[src/rtl/rle_channel_scheduler.sv]
// Round-robin packet arbiter feeding one shared run-length encoder.
// Emits (symbol, run) pairs tagged with their source channel and an end-of-packet flag.
module rle_channel_scheduler #(
    parameter int NCH     = 4,
    parameter int MAX_RUN = 15,
    localparam int CW     = (NCH > 1) ? $clog2(NCH) : 1
) (
    input  logic             clk,
    input  logic             reset,
    input  logic [NCH-1:0]   in_valid,
    input  logic [NCH-1:0]   in_last,
    input  logic [8*NCH-1:0] in_data,
    output logic [NCH-1:0]   in_ready,
    output logic             out_valid,
    input  logic             out_ready,
    output logic [7:0]       out_symbol,
    output logic [3:0]       out_run,
    output logic [CW-1:0]    out_chan,
    output logic             out_last
);
    typedef enum logic [1:0] {S_IDLE, S_RUN, S_FLUSH} state_t;

    state_t        state_q, state_d;
    logic [CW-1:0] chan_q, chan_d;
    logic [CW-1:0] rr_ptr_q, rr_ptr_d;
    logic [7:0]    sym_q, sym_d;
    logic [3:0]    cnt_q, cnt_d;
    logic          out_valid_q, out_valid_d;
    logic [7:0]    out_symbol_q, out_symbol_d;
    logic [3:0]    out_run_q, out_run_d;
    logic [CW-1:0] out_chan_q, out_chan_d;
    logic          out_last_q, out_last_d;

    logic          out_free;
    logic          loaded;
    logic [7:0]    data_arr [NCH];
    logic [7:0]    cur_data;
    logic          cur_valid;
    logic          cur_last;
    logic [2*NCH-1:0] req_dbl;
    logic [NCH-1:0]   req_rot;
    logic             grant_found;
    logic [CW-1:0]    grant_off;
    logic [CW:0]      grant_sum;
    logic [CW-1:0]    grant_chan;

    assign out_free = !out_valid_q || out_ready;

    genvar gi;
    generate
        for (gi = 0; gi < NCH; gi++) begin : g_chan
            assign data_arr[gi] = in_data[8*gi +: 8];
            assign in_ready[gi] = (state_q == S_RUN) && (chan_q == CW'(gi)) && out_free;
        end
    endgenerate

    assign cur_data  = data_arr[chan_q];
    assign cur_valid = in_valid[chan_q];
    assign cur_last  = in_last[chan_q];

    // Rotate requests so bit 0 is the channel at rr_ptr; lowest set bit wins.
    assign req_dbl = {in_valid, in_valid};
    assign req_rot = req_dbl[rr_ptr_q +: NCH];

    always_comb begin
        grant_found = 1'b0;
        grant_off   = '0;
        for (int k = NCH - 1; k >= 0; k--) begin
            if (req_rot[k]) begin
                grant_found = 1'b1;
                grant_off   = CW'(k);
            end
        end
        grant_sum = {1'b0, rr_ptr_q} + {1'b0, grant_off};
        if (grant_sum >= (CW+1)'(NCH)) begin
            grant_sum = grant_sum - (CW+1)'(NCH);
        end
        grant_chan = grant_sum[CW-1:0];
    end

    always_comb begin
        state_d      = state_q;
        chan_d       = chan_q;
        rr_ptr_d     = rr_ptr_q;
        sym_d        = sym_q;
        cnt_d        = cnt_q;
        out_valid_d  = out_valid_q && !out_ready;
        out_symbol_d = out_symbol_q;
        out_run_d    = out_run_q;
        out_chan_d   = out_chan_q;
        out_last_d   = out_last_q;
        loaded       = 1'b0;
        case (state_q)
            S_IDLE: begin
                if (grant_found) begin
                    chan_d   = grant_chan;
                    rr_ptr_d = (grant_chan == CW'(NCH - 1)) ? '0 : grant_chan + 1'b1;
                    sym_d    = '0;
                    cnt_d    = '0;
                    state_d  = S_RUN;
                end
            end
            S_RUN: begin
                if (cur_valid && out_free) begin
                    if (cnt_q == 4'd0) begin
                        sym_d = cur_data;
                        cnt_d = 4'd1;
                    end else if (cur_data == sym_q && cnt_q < 4'(MAX_RUN)) begin
                        cnt_d = cnt_q + 4'd1;
                    end else begin
                        out_valid_d  = 1'b1;
                        out_symbol_d = sym_q;
                        out_run_d    = cnt_q;
                        out_chan_d   = chan_q;
                        out_last_d   = 1'b0;
                        sym_d        = cur_data;
                        cnt_d        = 4'd1;
                        loaded       = 1'b1;
                    end
                    // A last byte that also closed a run leaves itself pending for FLUSH.
                    if (cur_last) begin
                        if (!loaded) begin
                            out_valid_d  = 1'b1;
                            out_symbol_d = sym_d;
                            out_run_d    = cnt_d;
                            out_chan_d   = chan_q;
                            out_last_d   = 1'b1;
                            cnt_d        = '0;
                            state_d      = S_IDLE;
                        end else begin
                            state_d = S_FLUSH;
                        end
                    end
                end
            end
            S_FLUSH: begin
                if (out_free) begin
                    out_valid_d  = 1'b1;
                    out_symbol_d = sym_q;
                    out_run_d    = 4'd1;
                    out_chan_d   = chan_q;
                    out_last_d   = 1'b1;
                    cnt_d        = '0;
                    state_d      = S_IDLE;
                end
            end
            default: state_d = S_IDLE;
        endcase
    end

    always_ff @(posedge clk) begin
        if (reset) begin
            state_q      <= S_IDLE;
            chan_q       <= '0;
            rr_ptr_q     <= '0;
            sym_q        <= '0;
            cnt_q        <= '0;
            out_valid_q  <= 1'b0;
            out_symbol_q <= '0;
            out_run_q    <= '0;
            out_chan_q   <= '0;
            out_last_q   <= 1'b0;
        end else begin
            state_q      <= state_d;
            chan_q       <= chan_d;
            rr_ptr_q     <= rr_ptr_d;
            sym_q        <= sym_d;
            cnt_q        <= cnt_d;
            out_valid_q  <= out_valid_d;
            out_symbol_q <= out_symbol_d;
            out_run_q    <= out_run_d;
            out_chan_q   <= out_chan_d;
            out_last_q   <= out_last_d;
        end
    end

    assign out_valid  = out_valid_q;
    assign out_symbol = out_symbol_q;
    assign out_run    = out_run_q;
    assign out_chan   = out_chan_q;
    assign out_last   = out_last_q;
endmodule

[config.mk]
export PLATFORM = asap7
export DESIGN_NAME = rle_channel_scheduler
export DESIGN_NICKNAME = d
export VERILOG_FILES = /design/src/rtl/rle_channel_scheduler.sv
export SDC_FILE = /design/constraint.sdc
export NUM_CORES = 1
export LEC_CHECK = 0
export BUFFER_PORTS_ARGS = -buffer_cell BUFx4_ASAP7_75t_R
export CORE_MARGIN = 1
export CORE_UTILIZATION = 51
export CORNER = TC
export DETAILED_ROUTE_END_ITERATION = 8
export PLACE_DENSITY = 0.75
export SLEW_MARGIN = 10
export SYNTH_ARGS = -nofsm -noshare
export SYNTH_HDL_FRONTEND = slang
export SYNTH_SLANG_ARGS = --single-unit
[constraint.sdc]
# times in ps, capacitances in fF
create_clock -name clk -period 459 [get_ports clk]
set_input_delay 91.8 -clock clk [delete_from_list [all_inputs] [get_ports clk]]
set_output_delay 91.8 -clock clk [all_outputs]
set_load 2 [all_outputs]
# Word-level counts from Yosys, hierarchy flattened
# Index checks and enable logic that the tools add are counted.
[word_totals]
ff_bits = 34
latch_bits = 0
mem_bits_rw = 0
mem_bits_ro = 0
input_bits = 43
out_inout_bits = 20
wordCells = 131
mem_count = 0
[classes]
add_sub_neg = 4
n_mul = 0
div = 0
magnitude_cmp = 4
eq_ne = 11
shifts = 1
n_mux = 75
n_bitwise = 1
n_reduce_logical = 25
[op_table]
columns = ["op", "count"]
rows = [
  ["$mux W8", 12],
  ["$mux W4", 13],
  ["$mux W2", 17],
  ["$pmux W8 S2", 2],
  ["$mux W1", 22],
  ["$bmux W8 S2", 1],
  ["$pmux W4 S3", 1],
  ["$logic_and A1 B1 Y1", 11],
  ["$eq A2 B2 Y1 const B", 4],
  ["$eq A8 B8 Y1", 1],
  ["$pmux W4 S2", 1],
  ["$reduce_and A4 Y1", 2],
  ["$shiftx A8 B3 Y4", 1],
  ["$ge A3 B3 Y1 const B", 2],
  ["$ne A2 B2 Y1 const B", 3],
  ["$pmux W2 S3", 1],
  ["$reduce_and A3 Y1", 2],
  ["$add A4 B1 Y4 const B", 1],
  ["$bmux W1 S2", 2],
  ["$eq A2 B1 Y1 const B", 2],
  ["$logic_not A2 Y1", 2],
  ["$logic_not A4 Y1", 1],
  ["$lt A4 B4 Y1 const B", 1],
  ["$pmux W1 S2", 2],
  ["12 further kinds", 14],
]

# Logic depth before layout (Yosys ltp)
# Gate-level depths: netlist of run 1.
[logic_depth]
word_depth = 14
mapped_depth = 11
depth_no_buf = 8

# Worst setup path after synthesis of run 1
# No wires, ideal clock.
[synth_timing]
kind = "reg-to-reg"
start = "register chan_q[0]"
end = "register out_run_q[3] (netlist: out_run[3])"
setup_time_ps = 19.9
t_arrival_ps = 365.2
required_time_ps = 439.1
slack_ps = 73.8
stages_incl_launch_ff = 11
path_buffers = 3
synth_period_minus_slack_ps = 385.2
path_cell_list = "DFFHQNx1 BUFx12f BUFx12f OA211x2 AO21x2 XNOR2x2 AND5x2 AO33x2 BUFx3 AND4x1 OA31x2"
[synth_via]
elab_chain_len = 14
word_cells_on_any_way = 25
cone_classes = "eq/ne (2); mux (19); bitwise (1); reduce/logical (3)"
[synth_rtl]
columns = ["item", "line_no", "text"]
rows = [
  ["from (decl)", "24", "logic [CW-1:0] chan_q, chan_d;"],
  ["from (signal assigned)", "165", "chan_q <= chan_d;"],
  ["$not A2 Y3 (not written as such)", "57", "assign cur_data = data_arr[chan_q];"],
  ["$bmux W8 S2", "57", ""],
  ["$mux W8 (not written as such) (2 in series)", "57", ""],
  ["$eq A8 B8 Y1", "108", "end else if (cur_data == sym_q && cnt_q < 4'(MAX_RUN)) begin"],
  ["$logic_and A1 B1 Y1", "108", ""],
  ["$mux W1", "108", ""],
  ["$mux W1", "105", "if (cnt_q == 4'd0) begin"],
  ["$mux W1", "104", "if (cur_valid && out_free) begin"],
  ["$mux W1", "93", "case (state_q)"],
  ["$mux W4", "122", "if (!loaded) begin"],
  ["$mux W4", "121", "if (cur_last) begin"],
  ["$mux W4", "104", ""],
  ["$pmux W4 S2", "93", ""],
  ["to (signal assigned)", "171", "out_run_q <= out_run_d;"],
  ["to (decl)", "30", "logic [3:0] out_run_q, out_run_d;"],
]
# Several ways; a longest one is shown, not always the timed one. The select of a mux whose other input is x is not followed.
# A chain may end at the register's enable or synchronous reset.

# Final worst setup path of run 1
[layout_timing]
start = "register chan_q[1]"
end = "register out_symbol_q[5] (netlist: out_symbol[5])"
[layout_via]
elab_chain_len = 14
word_cells_on_any_way = 25
cone_classes = "eq/ne (2); mux (19); bitwise (1); reduce/logical (3)"
[layout_rtl]
columns = ["item", "line_no", "text"]
rows = [
  ["$not A2 Y3 (not written as such)", "57", ""],
  ["$bmux W8 S2", "57", ""],
  ["$mux W8 (not written as such) (2 in series)", "57", ""],
  ["$eq A8 B8 Y1", "108", ""],
  ["$logic_and A1 B1 Y1", "108", ""],
  ["$mux W1", "108", ""],
  ["$mux W1", "105", ""],
  ["$mux W1", "104", ""],
  ["$mux W1", "93", ""],
  ["$mux W8", "122", ""],
  ["$mux W8", "121", ""],
  ["$mux W8", "104", ""],
  ["$pmux W8 S2", "93", ""],
  ["to (signal assigned)", "170", "out_symbol_q <= out_symbol_d;"],
  ["to (decl)", "29", "logic [7:0] out_symbol_q, out_symbol_d;"],
]
# Several ways; a longest one is shown, not always the timed one. The select of a mux whose other input is x is not followed.

==> results of run 1 <==
==> logic make-up after synthesis <==
group                     after synthesis
AOI/OAI and AO/OA                     109
xor gates and xnor gates               16
buffers and inverters                  75
DFF                                    34
and+or+nand+nor                       174
==> layout make-up <==
class                           instances  area, um2  share of cell area
Clock buffer                            8      0.758              0.0143
Multi-Input combinational cell        299       31.0               0.587
Tap cell                               68       1.98              0.0375
Timing Repair Buffer                   69       7.06               0.134
Sequential cell                        34       9.91               0.188
Inverter                               47       2.08              0.0395
==> placed cells by master (no fill, tap or decap), types with 9 or more instances in the layout <==
cell | synthesis | layout
INVx1 | 46 | 46
DFFHQNx1 | 34 | 34
OR2x2 | 11 | 11
AND4x1 | 9 | 9
OA21x2 | 16 | 16
AO21x1 | 32 | 32
OA211x2 | 14 | 14
NAND2x1 | 22 | 22
BUFx4 | 0 | 62
OR3x1 | 35 | 35
AND2x2 | 30 | 30
NOR2x1 | 30 | 30
AOI21x1 | 20 | 20
==> power breakdown <==
part / switching [uW] / internal [uW]
Combinational: 134 / 134
Clock: 29.8 / 26.2
Sequential: 15.3 / 110
Total: 179 / 270
==> layer usage <==
metal / wire (um) / up-vias
M4: 104 / 30
M3: 422 / 228
M1: - / 1513
M2: 378 / 1947
M7: 0 / -
M5: 32 / 0
M6: 0 / 0
==> sequential cells by signal (all words and copies together) (netlist names) <==
| name | cells |
|---|---|
| out_last | 1 |
| rr_ptr_q | 2 |
| out_run | 4 |
| out_valid | 1 |
| sym_q | 8 |
| out_chan | 2 |
| cnt_q | 4 |
| chan_q | 2 |
| state_q | 2 |
| out_symbol | 8 |
==> stage by stage <==
stage	cells	hold WS [ps]	worst slack, ps
floorplan	408	55.5	73.8
global placement	517	57.6	24.0
detailed placement	517	59.1	21.3
CTS	525	58.5	29.6
global route	525	60.0	10.1
finish	525	57.3	28.2
==> worst paths after layout <==
kind	start	end	slack, ps
setup / recovery	chan_q[1]$_SDFFE_PP0P_	out_symbol[5]$_SDFFE_PP0P_	28
hold reg to reg	out_last$_SDFFE_PP0P_	out_last$_SDFFE_PP0P_	57
hold / removal	out_last$_SDFFE_PP0P_	out_last$_SDFFE_PP0P_	57
setup reg to reg	chan_q[1]$_SDFFE_PP0P_	out_symbol[5]$_SDFFE_PP0P_	28
==> impl_metrics.yaml, run 1 <==
run_status:
  status: "completed"
yosys:
  synth_compound_area_frac: 0.264
  yosys-top-cells-count: "INVx1, OR3x1, DFFHQNx1"
  synth_area_per_cell_um2: 0.112
  yosysWarnings: 1
  ys_seq_area_frac: 0.216
  synth_ff_type: "DFFHQNx1"
  synthSimpleGateAreaFrac: 0.356
  syn_inst: 408
  synthAdderAreaFrac: 0
  synth_comb_area_leader: "simple AND/OR/NAND/NOR gates"
  ys_seq_elements: 34
  yosysUniqueCellTypes: 36
  syn-num-nets: 451
  synth-xor-area-share: 0.0573
  synthTopCellsByArea: "DFFHQNx1, OR3x1, AO21x1, AND2x2, NOR2x1"
  synth_area_um2: 45.8
  synth_top_cell_by_area: "DFFHQNx1"
  synth_top_area_share: 0.216
  async_reset_ff_frac: 0
  post-synth-top-count-cell: "INVx1"
final_layout:
  layout.nets: 499
  area_growth_pct: 15.3
  final_area_um2: 52.8
  drive_gt1_frac: 0.396
  utilization: 0.609
  n_fill_cell: 507
  antennaDiodeCount: 0
critical_path:
  required_ps: 502
  crit_path_top_delay_cell: "AO21x1"
  worstPathMaxFanout: 19
  r2r_cells: 8
  end_kind: "register"
  crit_chain: "BUFx6f > INVx1 > OA211x2 > OR3x1 > NOR2x1 > AO21x1 > AND5x1 > OR3x2"
  cp_num_cells: 8
  critPathLaunchType: "register"
  crit_family: "simple AND/OR/NAND/NOR gates"
  max_stage_delay_ps: 73
  arrival_ps: 473
  crit_type: "reg -> reg"
  worst-path-buf-inv: 2
detailed_routing:
  drt-vias-per-instance: 7.08
  drt-pass1-iter-count: 4
  drt_iter0_markers: 121
  ant_nets: 0
  routed_wl_um: 938
  drc_errors: 0
  wl_per_cell_um: 1.79
  dr_total_vias: 3718
place:
  place_area_um2: 52.1
  dp_hpwl_um: 732
  place_congestion: 0.569
  io_buffers: 62
global_routing:
  grt.overflow.total: 0
  grt_max_degree: 30
  grt_pass1_vias: 3375
  grt_pass1_wl_mm: 1.55
  m2_usage: 0.209
  track_usage: 0.0875
  busiest_layer: "M2"
  grt_use_m4: 0.0301
  m3_usage: 0.161
clocking:
  cts_buffers: 5
  htree_levels: 2
  cts.clk_slew.worst_paths_ps: 33
  clk_latency_ps: 53
  clk_path_buf_depth: 2
  cts_setup_buffers: 0
  holdBufCountCts: 0
  cts-root-buf: "BUFx2"
  ctsResizeCount: 0
  cts_tree: "done"
  cts.sinks: 34
power:
  vdd_drop_max_uv: 2580
  p_total_uw: 450
  p_leak_uw: 0.0473
  p_per_area_nw_per_um2: 8510
sta:
  fmaxAchievable_mhz: 2320
  fin_worst_skew_ps: 5.42
  setup_viol: 0
  rsz0062_at_grt: "no"
  fin_crit_sh: 0.938
  hold_viol: 0
  drv_slew: 0
  slew_headroom: 0.523
  final.setup.tns_ps: 0
  tightest_slew_ps: 153
  post-route-min-period_ps: 431
worst_hold_path:
  hold_path_class: "reg -> reg"
  holdPathStages: 1
die:
  die_h_um: 11.5
  ios: 63
  die_area_um2: 132
  rows: 34
  start_util: 0.528
  die_w_um: 11.5
  fp.coreArea_um2: 86.8
job:
  max_cap_viol_count: 0
Power figures use the tool's default switching activity.
==> run 2, diff against run 1 <==
--- a/config.mk
+++ b/config.mk
@@ -5,12 +5,13 @@
 export SDC_FILE = /design/constraint.sdc
 export NUM_CORES = 1
 export LEC_CHECK = 0
-export BUFFER_PORTS_ARGS = -buffer_cell BUFx4_ASAP7_75t_R
 export CORE_MARGIN = 1
 export CORE_UTILIZATION = 51
 export CORNER = TC
 export DETAILED_ROUTE_END_ITERATION = 8
-export PLACE_DENSITY = 0.75
+export DONT_BUFFER_PORTS = 1
+export PLACE_DENSITY = 0.69
+export SETUP_SLACK_MARGIN = 40.0
 export SLEW_MARGIN = 10
 export SYNTH_ARGS = -nofsm -noshare
 export SYNTH_HDL_FRONTEND = slang
==> run 2 against run 1 <==
First-iteration DRC count shrank 14%; critical path depth grew 1; largest power group unchanged; power down 3.3%; setup slack better by 22 ps; fmax rose by 5.4%; clock power is 7.9% higher; cell area is 11% lower; critical path type unchanged.
==> impl_metrics.yaml, run 2 (synthesis results as in run 1) <==
critical_path:
  critPathLaunchType: "register"
  worst-path-buf-inv: 2
  end_kind: "register"
  crit_family: "compound AO/OA/AOI/OAI gates"
  reg2reg_from: "chan_q[0]$_SDFFE_PP0P_"
  crit_chain: "BUFx6f > INVx4 > AO21x1 > XNOR2x1 > AND2x2 > OR5x1 > OA33x2 > AO221x1 > OA211x2"
  crit_path_top_delay_cell: "DFFHQNx1"
  max_stage_delay_ps: 63
  arrival_ps: 459
  required_ps: 509
  crit_type: "reg -> reg"
  critPathLaunch: "chan_q[0]$_SDFFE_PP0P_"
  worstPathMaxFanout: 32
clocking:
  cts_tree: "done"
  clk_path_buf_depth: 2
  cts.sinks: 34
  clk_latency_ps: 53
  holdBufCountCts: 0
  cts_buffers: 5
  cts-root-buf: "BUFx2"
  cts.clk_slew.worst_paths_ps: 34
  htree_levels: 2
detailed_routing:
  wl_m4_um: 113
  m3_length_um: 413
  wl_m2_um: 399
  drt-pass1-iter-count: 4
  drt_iter0_markers: 104
  routed_wl_um: 952
  dr_total_vias: 3476
  drt-vias-per-instance: 7.46
  wl_per_cell_um: 2.04
  drc_errors: 0
  ant_nets: 0
job:
  max_cap_viol_count: 0
final_layout:
  most-common-layout-cells: "INVx1, OR3x1, DFFHQNx1, AO21x1"
  utilization: 0.542
  layout_commonest_cell: "INVx1"
  n_fill_cell: 504
  layout.nets: 441
  antennaDiodeCount: 0
  drive_gt1_frac: 0.314
  area_growth_pct: 2.58
place:
  place_worst_setup_slack_ps: 19.3
  io_buffers: 0
  place_congestion: 0.552
  dp_hpwl_um: 723
sta:
  fmaxAchievable_mhz: 2450
  layout_setup_ws_ps: 50.2
  hold_viol: 0
  post-route-min-period_ps: 409
  rsz0062_at_grt: "no"
  drv_slew: 0
  setup_viol: 0
  tightest_slew_ps: 153
  slew_headroom: 0.520
  fin_worst_skew_ps: 4.38
  final.setup.tns_ps: 0
  fin_crit_sh: 0.891
power:
  vdd_drop_max_uv: 2270
  p_leak_uw: 0.0391
  p_per_area_nw_per_um2: 9260
  p_total_uw: 435
die:
  start_util: 0.528
  rows: 34
  die_h_um: 11.5
  die_w_um: 11.5
  ios: 63
  die_area_um2: 132
  fp.coreArea_um2: 86.8
global_routing:
  grt_pass1_vias: 3046
  grt_max_degree: 33
  grt.overflow.total: 0
  grt_pass1_wl_mm: 1.51
  track_usage: 0.0858
run_status:
  status: "completed"
worst_hold_path:
  hold_start: "reset"
  hold_path_class: "in -> reg"
==> run 2: worst paths after layout <==
kind / end / slack, ps / cells after the start
max: cnt_q[0]$_SDFFE_PP0P_ / 50 / 9
min: out_chan[0]$_SDFFE_PP0P_ / 30 / 1
min reg2reg: out_last$_SDFFE_PP0P_ / 56 / 1
max reg2reg: cnt_q[0]$_SDFFE_PP0P_ / 50 / 9
==> run 2: repair_timing <==
action,CTS,global route
cloned,1,0
pin swaps,1,1
gates resized for setup,1,3
setup buffers,0,3
setup endpoints to repair,14,11
==> run 2: final cells by class <==
class	instances	area (um2)	share of cell area
sequential	34	9.93	0.211
multi-input combinational	300	31.2	0.664
inverter	47	2.11	0.0450
timing repair buffer	10	0.991	0.0211
tap	68	1.98	0.0422
clock buffer	7	0.773	0.0164
==> run 2: stage by stage <==
step                      hold WS, ps  area, um2  cells
after floorplan                  55.5       45.8    408
after global placement           57.8       45.7    455
after detailed placement         58.0       45.7    455
after CTS                        28.2       46.6    463
after global routing             27.6       47.0    466
final                            30.2       47.0    466
==> run 2: metal layers <==
layer / global-route usage / part of all wire
M5: 0.0202 / 0.026
M6: 0 / 0
M3: 0.152 / 0.43
M7: 0 / 0
M4: 0.0334 / 0.12
M2: 0.216 / 0.42
==> run 2: where the power goes <==
group	switching [uW]	internal [uW]	leakage [uW]
clock	31.0	29.3	0.000955
sequential	16.6	110	0.00761
combinational	129	119	0.0305
